## config.mk

```make
export PLATFORM = asap7
export DESIGN_NAME = scan_decoder_flat
export DESIGN_NICKNAME = d
export VERILOG_FILES = /design/src/rtl/scan_decoder_if.sv /design/src/rtl/scan_decoder.sv /design/src/flat_wrapper.sv
export SDC_FILE = /design/constraint.sdc
export NUM_CORES = 1
export LEC_CHECK = 0
export BUFFER_PORTS_ARGS = -buffer_cell BUFx4_ASAP7_75t_R
export CAP_MARGIN = 10
export CELL_PAD_IN_SITES_DETAIL_PLACEMENT = 1
export CELL_PAD_IN_SITES_GLOBAL_PLACEMENT = 1
export CORE_AREA = 1 1 5.9 8.1
export CORNER = WC
export DETAILED_ROUTE_END_ITERATION = 12
export DIE_AREA = 0 0 6.9 9.1
export PLACE_DENSITY = 0.78
export SETUP_SLACK_MARGIN = 50.0
export SYNTH_ARGS = -nofsm -noshare
export SYNTH_HDL_FRONTEND = slang
export SYNTH_SLANG_ARGS = --single-unit
```

## constraint.sdc

```tcl
# times in ps, capacitances in fF
create_clock -name clk -period 600 [get_ports clk]
set_clock_uncertainty 10 [all_clocks]
set_input_delay 180 -clock clk [delete_from_list [all_inputs] [get_ports clk]]
set_output_delay 180 -clock clk [all_outputs]
set_load 5 [all_outputs]
```

## src/rtl/scan_decoder_if.sv

```systemverilog
// Control/status bundle for scan_decoder: the master drives the controls, the
// slave (the decoder) returns the one-hot lines, the index and the wrap pulse.
interface scan_decoder_if #(
  parameter int unsigned SEL_W = 2,
  parameter int unsigned DIV_W = 8
);
  localparam int unsigned N_OUT = 1 << SEL_W;

  logic             en;
  logic             mode;
  logic             load;
  logic [SEL_W-1:0] sel;
  logic [DIV_W-1:0] div;
  logic [N_OUT-1:0] out;
  logic [SEL_W-1:0] idx;
  logic             wrap;

  modport master (output en, mode, load, sel, div, input out, idx, wrap);
  modport slave  (input en, mode, load, sel, div, output out, idx, wrap);
endinterface

```

## src/rtl/scan_decoder.sv

```systemverilog
// One-hot decoder with a direct-load mode and a prescaled auto-scan mode.
// Define SCAN_DECODER_BLANK_EN to blank the outputs on the last cycle of each scan period.
module scan_decoder #(
  parameter int unsigned SEL_W = 2,
  parameter int unsigned DIV_W = 8
) (
  input  logic          clk,
  input  logic          rst_n,
  scan_decoder_if.slave bus
);
  localparam int unsigned    N_OUT   = 1 << SEL_W;
  localparam logic [SEL_W-1:0] IDX_MAX = SEL_W'(N_OUT - 1);

  typedef enum logic [1:0] {ST_OFF, ST_DIRECT, ST_SCAN} state_e;

  state_e           state_c;
  logic [SEL_W-1:0] idx_q,  idx_d;
  logic [DIV_W-1:0] cnt_q,  cnt_d;
  logic [N_OUT-1:0] out_q,  out_d;
  logic             wrap_q, wrap_d;
  logic             blank_c;

  // Operating state is a direct decode of en/mode so a change takes effect on the next edge.
  always_comb begin
    state_c = ST_OFF;
    if (bus.en) state_c = bus.mode ? ST_SCAN : ST_DIRECT;
  end

  always_comb begin
    idx_d   = idx_q;
    cnt_d   = cnt_q;
    wrap_d  = 1'b0;
    blank_c = 1'b0;
    out_d   = '0;
    case (state_c)
      ST_DIRECT: begin
        cnt_d = '0;
        if (bus.load) idx_d = bus.sel;
      end
      ST_SCAN: begin
        // A load wins over a coincident step and restarts the period.
        if (bus.load) begin
          idx_d = bus.sel;
          cnt_d = '0;
        end else if (cnt_q == bus.div) begin
          cnt_d  = '0;
          idx_d  = idx_q + SEL_W'(1);
          wrap_d = (idx_q == IDX_MAX);
        end else begin
          cnt_d = cnt_q + DIV_W'(1);
        end
      end
      default: ;
    endcase
`ifdef SCAN_DECODER_BLANK_EN
    blank_c = (state_c == ST_SCAN) && (bus.div != '0) && (cnt_d == bus.div);
`else
    blank_c = 1'b0;
`endif
    if ((state_c != ST_OFF) && !blank_c) out_d = N_OUT'(1) << idx_d;
  end

  always_ff @(posedge clk or negedge rst_n) begin
    if (!rst_n) begin
      idx_q  <= '0;
      cnt_q  <= '0;
      out_q  <= '0;
      wrap_q <= 1'b0;
    end else begin
      idx_q  <= idx_d;
      cnt_q  <= cnt_d;
      out_q  <= out_d;
      wrap_q <= wrap_d;
    end
  end

  assign bus.out  = out_q;
  assign bus.idx  = idx_q;
  assign bus.wrap = wrap_q;
endmodule
```

## src/flat_wrapper.sv

```systemverilog
// flat-port wrapper written by rule: the top's interface ports become plain ports
module scan_decoder_flat 
#(
  parameter int unsigned SEL_W = 2,
  parameter int unsigned DIV_W = 8
)
  (clk, rst_n, bus_en, bus_mode, bus_load, bus_sel, bus_div, bus_out, bus_idx, bus_wrap);
  scan_decoder_if #(.SEL_W(SEL_W), .DIV_W(DIV_W)) bus_i ();
  input  logic clk;
  input  logic rst_n;
  input wire logic [$bits(bus_i.en)-1:0] bus_en;
  input wire logic [$bits(bus_i.mode)-1:0] bus_mode;
  input wire logic [$bits(bus_i.load)-1:0] bus_load;
  input wire logic [$bits(bus_i.sel)-1:0] bus_sel;
  input wire logic [$bits(bus_i.div)-1:0] bus_div;
  output wire logic [$bits(bus_i.out)-1:0] bus_out;
  output wire logic [$bits(bus_i.idx)-1:0] bus_idx;
  output wire logic [$bits(bus_i.wrap)-1:0] bus_wrap;
  assign bus_i.en = bus_en;
  assign bus_i.mode = bus_mode;
  assign bus_i.load = bus_load;
  assign bus_i.sel = bus_sel;
  assign bus_i.div = bus_div;
  assign bus_out = bus_i.out;
  assign bus_idx = bus_i.idx;
  assign bus_wrap = bus_i.wrap;
  scan_decoder #(.SEL_W(SEL_W), .DIV_W(DIV_W)) u_core (.clk(clk), .rst_n(rst_n), .bus(bus_i));
endmodule
```

; ---- Word-level counts from Yosys, hierarchy flattened
; Cells that the tools add are included.
[totals]
register_bits = 15
in_bits = 15
out_inout_bits = 7
wordCells = 26
[op_classes]
n_addsub = 2
n_eq_ne = 4
n_shift = 1
muxes = 13
n_reduce_logical = 2
[op_table]
columns = cell, count
row1 = $mux W8, 2
row2 = $pmux W8 S2, 1
row3 = $mux W2, 5
row4 = $add A8 B1 Y8 const B, 1
row5 = $eq A8 B8 Y1, 1
row6 = $eq A2 B2 Y1 const B, 2
row7 = $mux W4, 1
row8 = $pmux W2 S2, 1
row9 = $reduce_bool A2 Y1, 2
row10 = $shl A1 B2 Y4 const A, 1
row11 = $mux W1, 3
row12 = $add A2 B1 Y2 const B, 1
row13 = $eq A2 B1 Y1 const B, 1

; ---- Logic depth before layout (Yosys ltp)
; Gate-level depths: netlist of the first run.
[logic_depth]
ltp_word = 6
mapped_depth = 7
mapped_depth_nobuf = 5

; ---- Worst setup path before layout of the first run
; No wires, ideal clock.
[synth_path]
path_type = input port to flip-flop
start = input port bus_en
end = register u_core.cnt_q[7]
setup_ps = 35.3
t_arrival_ps = 444.4
required_time_ps = 554.7
setup_slack_ps = 110.3
cell_stages = 6
n_path_buf = 1
cell_sequence = BUFx12f INVx8 OR5x2 OR4x1 NAND2x1 AND3x2
[synth_via]
elab_chain_len = 3
word_cells_on_any_way = 5
cone_classes = eq/ne: 2 / mux: 2 / reduce/logical: 1
[synth_rtl]
columns = item, line
row1 = start: declaration, flat_wrapper.sv:11  ; input wire logic [$bits(bus_i.en)-1:0] bus_en;
row2 = $mux W2 *, scan_decoder.sv:26  ; if (bus.en) state_c = bus.mode ? ST_SCAN : ST_DIRECT;
row3 = $eq A2 B2 Y1 or $eq A2 B1 Y1 (tied branches), scan_decoder.sv:35  ; case (state_c)
row4 = $pmux W8 S2 or $reduce_bool A2 Y1 (tied branches), --
row5 = end signal: assignment, scan_decoder.sv:71  ; cnt_q <= cnt_d;
row6 = end: declaration, scan_decoder.sv:18  ; logic [DIV_W-1:0] cnt_q, cnt_d;
; Every way passes the cells marked *; elsewhere a longest branch is shown, timed or not.
; A chain may end at the register's enable or synchronous reset.

; ---- Final worst setup path of the first run
[layout_path]
start = register u_core.idx_q[0], in the netlist u_core.bus.idx[0]
end = output port bus_idx[0]
[layout_lines]
columns = item, line
row1 = start: declaration, scan_decoder.sv:17  ; logic [SEL_W-1:0] idx_q, idx_d;
row2 = start signal: assignment, scan_decoder.sv:70  ; idx_q <= idx_d;
row3 = end: declaration, flat_wrapper.sv:17  ; output wire logic [$bits(bus_i.idx)-1:0] bus_idx;
; No word-level cell between the ends.

==> results of run 1 <==
==> cells in the mapped netlist <==
library cell,n
BUFx6f_ASAP7_75t_R,1
OR5x2_ASAP7_75t_R,1
AOI21x1_ASAP7_75t_R,4
NAND3x1_ASAP7_75t_R,1
INVx8_ASAP7_75t_R,1
OA222x2_ASAP7_75t_R,1
AND4x1_ASAP7_75t_R,1
OAI21x1_ASAP7_75t_R,3
INVx1_ASAP7_75t_R,11
TIEHIx1_ASAP7_75t_R,1
DFFASRHQNx1_ASAP7_75t_R,15
NAND2x1_ASAP7_75t_R,10
OR3x1_ASAP7_75t_R,6
OR2x4_ASAP7_75t_R,1
XOR2x2_ASAP7_75t_R,6
AO21x1_ASAP7_75t_R,3
XOR2x1_ASAP7_75t_R,3
BUFx12f_ASAP7_75t_R,1
OR2x2_ASAP7_75t_R,2
AO221x2_ASAP7_75t_R,1
AND2x2_ASAP7_75t_R,2
OA21x2_ASAP7_75t_R,1
NOR2x1_ASAP7_75t_R,1
OR4x1_ASAP7_75t_R,1
NOR2x2_ASAP7_75t_R,1
AND3x1_ASAP7_75t_R,10
AND2x4_ASAP7_75t_R,1
AND3x2_ASAP7_75t_R,1
AND4x2_ASAP7_75t_R,3
==> critical path, stage by stage, from the launching register on <==
cell and delay (ps):
DFFASRHQNx1_ASAP7_75t_R 125, INVx1_ASAP7_75t_R 39, BUFx4_ASAP7_75t_R 54
==> logic make-up after synthesis <==
logic type | count (synthesis) | share of synthesized area
flops | 15 | 0.411
simple gates | 42 | 0.294
buf+inv | 14 | 0.0748
compound gates | 13 | 0.110
other cells | 1 | 0.00316
xor+xnor | 9 | 0.107
==> worst min-delay path by stage <==
| stage | startpoint | depth (start not counted) | end | slack (ps) |
|---|---|---|---|---|
| floorplan | u_core.bus.idx[0]$_DFF_PN0_ | 1 | u_core.bus.idx[0]$_DFF_PN0_ | 87 |
| global placement | u_core.bus.idx[0]$_DFF_PN0_ | 1 | u_core.bus.idx[0]$_DFF_PN0_ | 96 |
| detailed placement | u_core.bus.idx[0]$_DFF_PN0_ | 1 | u_core.bus.idx[0]$_DFF_PN0_ | 97 |
| CTS | u_core.bus.idx[0]$_DFF_PN0_ | 1 | u_core.bus.idx[0]$_DFF_PN0_ | 95 |
| global route | u_core.bus.idx[0]$_DFF_PN0_ | 1 | u_core.bus.idx[0]$_DFF_PN0_ | 102 |
| finish | u_core.bus.idx[0]$_DFF_PN0_ | 1 | u_core.bus.idx[0]$_DFF_PN0_ | 94 |
==> stage by stage <==
step / total power [W] / util / setup WS (ps) / hold slack (ps) / cells
3_3_place_gp: 0.0000334 / 0.519 / 70.0 / 96.0 / 179
4_1_cts: 0.0000457 / 0.527 / 128 / 95.3 / 183
5_1_grt: 0.0000471 / 0.527 / 118 / 102 / 183
2_1_floorplan: 0.0000290 / - / 110 / 87.3 / 108
6_report: 0.0000453 / 0.527 / 130 / 94.1 / 183
3_5_place_dp: 0.0000336 / 0.519 / 67.8 / 96.5 / 179
==> layout make-up <==
type | instances | area, um^2
clock buffer | 4 | 0.292
fill | 249 | 16.1
inverter | 12 | 0.627
multi-input combinational | 64 | 7.07
sequential | 15 | 5.69
tap | 52 | 1.52
tie | 15 | 0.656
timing repair buffer | 21 | 2.14
==> registers in the layout, indices dropped and copies added, names as in the netlist <==
register and count:
u_core.cnt_q 8, u_core.bus.idx 2, u_core.bus.out 4, u_core.bus.wrap 1
==> report_power, final <==
part / switching (W) / total [W] / leakage, nW / internal [W]
sequential: 0.00000144 / 0.0000180 / 29.9 / 0.0000165
combinational: 0.00000763 / 0.0000150 / 144 / 0.00000724
clock: 0.00000705 / 0.0000123 / 3.77 / 0.00000527
total: 0.0000161 / 0.0000453 / 178 / 0.0000290
==> metal layers <==
layer | GRT usage | vias to the layer above | share of wire | wire (um)
M1 | - | 371 | - | -
M2 | 0.0949 | 514 | 0.35 | 83
M3 | 0.118 | 37 | 0.54 | 130
M4 | 0.0116 | 11 | 0.046 | 11
M5 | 0.0221 | 0 | 0.054 | 13
M6 | 0 | 0 | 0 | 0
M7 | 0 | - | 0 | 0
==> results.yml, run 1 <==
outcome:
  run_status: "complete, no violations"
sta:
  rsz_0062_raised_after_global_routing: "false"
  period_share: 0.783
  finalMaxSlewViolations: 0
  relSlewSlack: 0.679
  finalSetupViolations: 0
  tightestPinTransition_ps: 103
  timing.setup.tns_ps: 0
  final-hold-violation-count: 0
  fmax_mhz: 2130
  final.min_clock_period_ps: 470
finish:
  stdcell_area_um2: 18.0
  post_route_cells_drive_above_1_share: 0.359
  layout_commonest_cell: "BUFx4_ASAP7_75t_R"
  count_of_nets_after_finishing: 147
  commonest_non_fill_non_tap_cells_in_the_layout: "BUFx4_ASAP7_75t_R (21), DFFASRHQNx1_ASAP7_75t_R (15), TIEHIx1_ASAP7_75t_R (15), INVx1_ASAP7_75t_R (11)"
  antenna_cells: 0
  layout-area-overhead-vs-synth_pct: 30.0
clock_tree:
  worstSkewPairLatency_ps: 62
  cts_buffer_depth: 2
  tritoncts: "built"
  numClockSinks: 15
  post_cts.repair.setup_buffers: 0
  worst_setup_hold_path_clk_slew_ps: 39
  post_cts_resized: 0
  cts_buffers: 3
  clock_tree.htree_level_count: 1
  holdBufCountCts: 0
  clk_root_buffer_cell: "BUFx2_ASAP7_75t_R"
setup_path:
  critPathMaxFanout: 6
  worst_r2r_src: "u_core.cnt_q[0]$_DFFE_PN0P_"
  critPathCaptureType: "output port"
  critPathLaunchType: "flop"
  regToRegSetupSlack_ps: 160
  timing_worst_setup_path_type: "flop to output port"
  setup.worst_path.start: "u_core.bus.idx[0]$_DFF_PN0_"
  r2r.worst_path.cells: 5
  crit_end: "bus_idx[0]"
  reg2reg_to: "u_core.bus.out[3]$_DFF_PN0_"
  worstPathArrival_ps: 280
  worst-endpoint-required_ps: 410
floorplanning:
  effective_utilization_at_floorplan: 0.406
  floorplan.die_area_um2: 62.8
  die_x_um: 6.90
  floorplan.rows: 26
  core_area_um2: 34.1
  dieHeight_um: 9.10
  top_level_ports: 22
grt:
  grt_first_pass_wirelength_um: 413
  global_route_usage_sum: 0.0512
  maximum_number_of_pins_on_one_net_before_global_route_repair: 16
  grt_pass1_vias: 997
  grt_overflow_total: 0
synthesis:
  netlist_instances: 94
  largest_cells_by_area_after_synthesis: "DFFASRHQNx1_ASAP7_75t_R (41%), XOR2x2_ASAP7_75t_R (7.0%), AND3x1_ASAP7_75t_R (6.3%), NAND2x1_ASAP7_75t_R (6.3%), OR3x1_ASAP7_75t_R (3.8%)"
  synth_sequential_area_ratio: 0.411
  synth_top_cell_by_area: "DFFASRHQNx1_ASAP7_75t_R"
  postSynthRegisterBits: 15
  syn-mean-instance-area_um2: 0.147
  mappedNetlistArea_um2: 13.8
  yosys.cell_types.count: 29
  synth_top_area_share: 0.411
  yosysWarningCount: 1
detailed_routing:
  detail_route.vias_per_cell: 5.10
  num_vias: 933
  drt_pass1_iterations: 2
  wl_per_cell_um: 1.31
  antenna_left: 0
  drt_iter0_drc: 1
  drc: 0
  routed_wl_um: 239
placed_design:
  place_congestion: 0.494
  detailed_place_hpwl_um: 205
  numPortBuffers: 21
  placement.cell_area_um2: 17.7
pwr:
  max-vdd-ir-drop_uv: 1320
  power.leakage_nw: 178
  power-per-cell-area_nw_per_um2: 2520
worst_hold_path:
  worstHoldPathType: "flop to flop"
job:
  cap_viol_max_count: 0
Power figures use the tool's default switching activity.
==> run 2: changes to the inputs <==
--- a/config.mk
+++ b/config.mk
@@ -9,11 +9,11 @@
 export CAP_MARGIN = 10
 export CELL_PAD_IN_SITES_DETAIL_PLACEMENT = 1
 export CELL_PAD_IN_SITES_GLOBAL_PLACEMENT = 1
-export CORE_AREA = 1 1 5.9 8.1
+export CORE_AREA = 1 1 6.2 8.4
 export CORNER = WC
 export DETAILED_ROUTE_END_ITERATION = 12
-export DIE_AREA = 0 0 6.9 9.1
-export PLACE_DENSITY = 0.78
+export DIE_AREA = 0 0 7.2 9.4
+export PLACE_DENSITY = 0.75
 export SETUP_SLACK_MARGIN = 50.0
 export SYNTH_ARGS = -nofsm -noshare
 export SYNTH_HDL_FRONTEND = slang
==> constraint.sdc (replaced) <==
# times in ps, capacitances in fF
create_clock -name clk -period 400 [get_ports clk]
set_clock_uncertainty 10 [all_clocks]
set_input_delay 120 -clock clk [delete_from_list [all_inputs] [get_ports clk]]
set_output_delay 120 -clock clk [all_outputs]
set_load 5 [all_outputs]
==> run 2 against run 1 <==
  * Setup slack worse by 140 ps
  * Clock-buffer cell count unchanged
  * The flow now finishes with violations (negative setup slack)
  * Via count up 18%
  * Critical path depth up 3
==> results.yml, run 2 (synthesized netlist as in run 1, its figures left out) <==
detailed_routing:
  route.m4.wl_um: 13
  drt_iter0_drc: 7
  wl_per_cell_um: 1.36
  drc: 0
  m3RoutedLength_um: 175
  antenna_left: 0
  drt_pass1_iterations: 2
  detail_route.vias_per_cell: 4.99
  num_vias: 1097
  m2_length_um: 94
  routed_wl_um: 299
setup_path:
  critPathCaptureType: "flop"
  timing_worst_setup_path_type: "flop to flop"
  critPathMaxFanout: 3
  critPathLaunchType: "flop"
  worst-endpoint-required_ps: 425
  worstPathArrival_ps: 438
placed_design:
  placement.cell_area_um2: 19.4
  detailed_place_hpwl_um: 231
  place_congestion: 0.482
  numPortBuffers: 21
  placed_cells: 202
finish:
  stdcell_area_um2: 21.4
  layout_commonest_cell: "BUFx2_ASAP7_75t_R"
  layout-area-overhead-vs-synth_pct: 54.8
  multi_input_comb_area_um2: 7.26
  commonest_non_fill_non_tap_cells_in_the_layout: "BUFx2_ASAP7_75t_R (27), DFFASRHQNx1_ASAP7_75t_R (15), TIEHIx1_ASAP7_75t_R (15), BUFx4_ASAP7_75t_R (14)"
  antenna_cells: 0
  seqCellArea_um2: 5.69
  final_core_utilization: 0.573
  largest_reg_flops: 8
  largest-register: "u_core.cnt_q"
  count_of_nets_after_finishing: 182
  layout.cells.non_filler: 220
  post_route_cells_drive_above_1_share: 0.518
  fillers: 284
outcome:
  run_status: "complete, but fails checks"
  failing_checks: "negative setup slack"
floorplanning:
  die_x_um: 7.20
  dieHeight_um: 9.40
  floorplan.rows: 27
  top_level_ports: 22
  core_area_um2: 37.4
  effective_utilization_at_floorplan: 0.370
  floorplan.die_area_um2: 67.7
grt:
  grt_pass1_vias: 1156
  maximum_number_of_pins_on_one_net_before_global_route_repair: 16
  grt_overflow_total: 0
  global_route_usage_sum: 0.0573
  grt_first_pass_wirelength_um: 480
clock_tree:
  worst_setup_hold_path_clk_slew_ps: 41
  clock_tree.htree_level_count: 1
  tritoncts: "built"
  numClockSinks: 15
  cts_buffer_depth: 2
  worstSkewPairLatency_ps: 63
  cts_buffers: 3
  clk_root_buffer_cell: "BUFx2_ASAP7_75t_R"
sta:
  finalMaxSlewViolations: 0
  tightestPinTransition_ps: 63.4
  final-hold-violation-count: 0
  period_share: 1.03
  fmax_mhz: 2420
  rsz_0062_raised_after_global_routing: "true"
  relSlewSlack: 0.802
  finalSetupViolations: 7
  fin_ws_ps: -13.4
  final.min_clock_period_ps: 413
pwr:
  max-vdd-ir-drop_uv: 1570
  power-per-cell-area_nw_per_um2: 3500
  fin_total_pwr_w: 0.0000749
  power.leakage_nw: 251
job:
  cap_viol_max_count: 0
worst_hold_path:
  worstHoldPathType: "primary input to asynchronous set/reset pin"
[run 2: changes by cell type in the layout (fill, tap and decap cells not counted), sizes merged]
cell	change
BUF	+35
[run 2: final cells by class]
cell class,instances,area share
Timing Repair Buffer,56,0.247
Multi-Input combinational cell,64,0.339
Inverter,12,0.0306
Tie cell,15,0.0306
Tap cell,54,0.0735
Sequential cell,15,0.265
Clock buffer,4,0.0136
[run 2: metal layers]
| layer | GRT usage | up-vias | share of wire |
|---|---|---|---|
| M7 | 0 | - | 0 |
| M5 | 0.0314 | 0 | 0.050 |
| M1 | - | 439 | - |
| M4 | 0.0145 | 15 | 0.043 |
| M3 | 0.131 | 33 | 0.59 |
| M2 | 0.0985 | 610 | 0.31 |
| M6 | 0 | 0 | 0 |
[run 2: metrics by stage]
step	setup WS, ps	hold slack, ps	setup TNS, ps
CTS	-13.1	45.5	-31.5
detailed placement	-60.2	96.3	-537
floorplan	-21.5	81.8	-73.4
global route	-25.3	41.5	-150
global placement	-56.2	95.1	-461
finish	-13.4	45.5	-53.9
[run 2: worst paths after layout]
kind / from / end / slack [ps] / cells after the start
max reg2reg: u_core.cnt_q[1]$_DFFE_PN0P_ / u_core.cnt_q[7]$_DFFE_PN0P_ / -13 / 5
min in group clk: bus_sel[0] / u_core.bus.out[0]$_DFF_PN0_ / 97 / 4
min reg2reg: u_core.bus.idx[0]$_DFF_PN0_ / u_core.bus.idx[0]$_DFF_PN0_ / 105 / 2
max: u_core.cnt_q[1]$_DFFE_PN0P_ / u_core.cnt_q[7]$_DFFE_PN0P_ / -13 / 5
max in group asynchronous: rst_n / u_core.bus.out[0]$_DFF_PN0_ / 309 / 1
min: rst_n / u_core.cnt_q[4]$_DFFE_PN0P_ / 45 / 1
[run 2: repair_timing]
item                       4_1_cts  5_1_grt
setup buffers                   13        1
hold endpoints to repair         0        0
setup endpoints to repair       16       22
gates cloned                     0        0
pin swaps                       11        5
gates resized for setup         23        8
hold buffers                     0        0
[run 2: power by group]
part	switching, W	total [W]	internal (W)
Sequential	0.00000109	0.0000259	0.0000248
Clock	0.0000105	0.0000184	0.00000789
Combinational	0.0000146	0.0000306	0.0000158
Total	0.0000262	0.0000749	0.0000484
[run 2: worst max-delay path, cell delays in order (launching register included)]
cell and delay [ps]:
DFFASRHQNx1_ASAP7_75t_R 106, BUFx3_ASAP7_75t_R 39, OR5x2_ASAP7_75t_R 90, OR4x1_ASAP7_75t_R 75
NAND2x1_ASAP7_75t_R 23, AND3x2_ASAP7_75t_R 42
==> run 3: changes to the inputs <==
--- a/config.mk
+++ b/config.mk
@@ -9,11 +9,12 @@
 export CAP_MARGIN = 10
 export CELL_PAD_IN_SITES_DETAIL_PLACEMENT = 1
 export CELL_PAD_IN_SITES_GLOBAL_PLACEMENT = 1
-export CORE_AREA = 1 1 6.2 8.4
+export CORE_AREA = 1 1 5.8 7.9
 export CORNER = WC
+export CTS_BUF_LIST = BUFx8_ASAP7_75t_R
 export DETAILED_ROUTE_END_ITERATION = 12
-export DIE_AREA = 0 0 7.2 9.4
-export PLACE_DENSITY = 0.75
+export DIE_AREA = 0 0 6.8 8.9
+export PLACE_DENSITY = 0.81
 export SETUP_SLACK_MARGIN = 50.0
 export SYNTH_ARGS = -nofsm -noshare
 export SYNTH_HDL_FRONTEND = slang
==> constraint.sdc (replaced) <==
# times in ps, capacitances in fF
create_clock -name clk -period 475 [get_ports clk]
set_clock_uncertainty 10 [all_clocks]
set_input_delay 142.5 -clock clk [delete_from_list [all_inputs] [get_ports clk]]
set_output_delay 142.5 -clock clk [all_outputs]
set_load 5 [all_outputs]
==> run 3 against run 2 <==
  * The flow now finishes without violations
  * Sequential share of layout area increased by 3.2 points
  * Register-to-register slack better by 70 ps
  * Fmax down 1.2%
  * Largest cell class unchanged
  * Total power shrank 7.4%
  * Critical path type unchanged
  * First-iteration DRC count up 29%
==> results.yml, run 3 (synthesized netlist as in run 1, its figures left out) <==
outcome:
  run_status: "complete, no violations"
clock_tree:
  worst_setup_hold_path_clk_slew_ps: 19
  post_cts_resized: 0
  numClockSinks: 15
  tritoncts: "built"
  clk_root_buffer_cell: "BUFx8_ASAP7_75t_R"
  clock_tree.htree_level_count: 1
  worstSkewPairLatency_ps: 61
  cts_buffers: 3
  holdBufCountCts: 0
  cts_buffer_depth: 2
setup_path:
  timing.critical_path.cells: "XOR2x2 -> AND4x2 -> AND3x1 -> OA222x2 -> OA21x2"
  timing_worst_setup_path_type: "flop to flop"
  worst-endpoint-required_ps: 496
  critPathMaxFanout: 5
  standard_cell_with_the_maximum_stage_delay_on_the_critical_path: "DFFASRHQNx1_ASAP7_75t_R"
  max_stage_delay_ps: 109
  worstPathArrival_ps: 440
  critPathCaptureType: "flop"
  critPathLaunchType: "flop"
sta:
  fmax_mhz: 2390
  final-hold-violation-count: 0
  finalSetupViolations: 0
  final.min_clock_period_ps: 418
  finalMaxSlewViolations: 0
  fin_ws_ps: 56.7
  rsz_0062_raised_after_global_routing: "false"
  period_share: 0.881
  tightestPinTransition_ps: 84.3
  timing.setup.tns_ps: 0
  relSlewSlack: 0.736
placed_design:
  place_congestion: 0.479
  pre_cts_slack_ps: -5.93
  numPortBuffers: 21
  detailed_place_hpwl_um: 211
  placed_cells: 184
floorplanning:
  dieHeight_um: 8.90
  floorplan.rows: 25
  floorplan.die_area_um2: 60.5
  die_x_um: 6.80
  effective_utilization_at_floorplan: 0.431
  core_area_um2: 32.1
  top_level_ports: 22
job:
  cap_viol_max_count: 0
detailed_routing:
  drt_pass1_iterations: 2
  drc: 0
  wl_per_cell_um: 1.31
  routed_wl_um: 252
  num_vias: 998
  detail_route.vias_per_cell: 5.17
  drt_iter0_drc: 9
  antenna_left: 0
worst_hold_path:
  worstHoldPathType: "primary input to asynchronous set/reset pin"
pwr:
  max-vdd-ir-drop_uv: 2170
  power.leakage_nw: 202
  power-per-cell-area_nw_per_um2: 3630
  fin_total_pwr_w: 0.0000693
finish:
  antenna_cells: 0
  post_route_cells_drive_above_1_share: 0.406
  commonest_non_fill_non_tap_cells_in_the_layout: "BUFx4_ASAP7_75t_R (21), DFFASRHQNx1_ASAP7_75t_R (15), TIEHIx1_ASAP7_75t_R (15), INVx1_ASAP7_75t_R (12), BUFx2_ASAP7_75t_R (12)"
  layout.cells.non_filler: 193
  largest_reg_flops: 8
  fillers: 248
  largest-register: "u_core.cnt_q"
  layout-area-overhead-vs-synth_pct: 37.9
  count_of_nets_after_finishing: 159
  layout_commonest_cell: "BUFx4_ASAP7_75t_R"
grt:
  grt_overflow_total: 0
  grt_first_pass_wirelength_um: 423
  maximum_number_of_pins_on_one_net_before_global_route_repair: 16
  global_route_usage_sum: 0.0552
  grt_pass1_vias: 1061
-- run 3: cell types whose count changed in the layout (fill, tap and decap cells not counted), moves of 3 or more --
cell                previous run  this run
BUFx6f_ASAP7_75t_R             7         0
BUFx3_ASAP7_75t_R              8         0
BUFx8_ASAP7_75t_R              0         3
BUFx2_ASAP7_75t_R             27        12
BUFx4f_ASAP7_75t_R             4         0
BUFx4_ASAP7_75t_R             14        21
-- run 3: final cells by class --
cell class	count	area [um^2]	area share
sequential	15	5.69	0.298
clock buffer	3	0.525	0.0275
timing repair buffer	33	3.02	0.158
tap	50	1.46	0.0764
tie	15	0.656	0.0344
inverter	12	0.627	0.0328
multi-input combinational	64	7.07	0.371
clock inverter	1	0.0437	0.00229
-- run 3: repair_timing --
action                     4_1_cts  5_1_grt
setup buffers                    2        3
gates cloned                     0        0
setup endpoints to repair        2        1
-- run 3: worst paths after layout --
path                                             start                          end  depth (start not counted)  slack, ps
hold reg to reg            u_core.cnt_q[3]$_DFFE_PN0P_  u_core.cnt_q[3]$_DFFE_PN0P_                          2        105
setup reg to reg           u_core.cnt_q[6]$_DFFE_PN0P_  u_core.bus.out[3]$_DFF_PN0_                          5         57
setup / recovery           u_core.cnt_q[6]$_DFFE_PN0P_  u_core.bus.out[3]$_DFF_PN0_                          5         57
max in group asynchronous                        rst_n  u_core.bus.idx[0]$_DFF_PN0_                          1        359
hold / removal                                   rst_n  u_core.cnt_q[5]$_DFFE_PN0P_                          1         78
min in group clk           u_core.cnt_q[3]$_DFFE_PN0P_  u_core.cnt_q[3]$_DFFE_PN0P_                          2        105
-- run 3: per-layer routing --
layer	wire length (um)	vias up	global-route usage
M7	0	-	0
M1	-	394	-
M3	141	42	0.126
M5	10	0	0.0237
M4	18	10	0.0154
M2	82	552	0.0989
M6	0	0	0
-- run 3: through the flow --
step | hold WS (ps) | instance area, um^2 | util
detailed placement | 96.7 | 18.2 | 0.566
finish | 78.3 | 19.1 | 0.595
CTS | 79.0 | 18.9 | 0.588
global route | 78.4 | 19.1 | 0.595
global placement | 95.0 | 18.2 | 0.566
floorplan | 87.3 | 14.4 | -
-- run 3: worst max-delay path, delay by kind of cell (launching register included) --
family,cells,cell delay [ps]
flip-flops,1,109
XOR/XNOR,1,60
AO/OA/AOI/OAI,2,108
AND/OR/NAND/NOR,2,101
-- run 3: power breakdown --
part	internal, W	leakage [nW]	switching [W]
sequential	0.0000210	29.9	0.00000120
combinational	0.00000999	162	0.0000107
clock	0.0000171	10.3	0.00000914
total	0.0000481	202	0.0000210
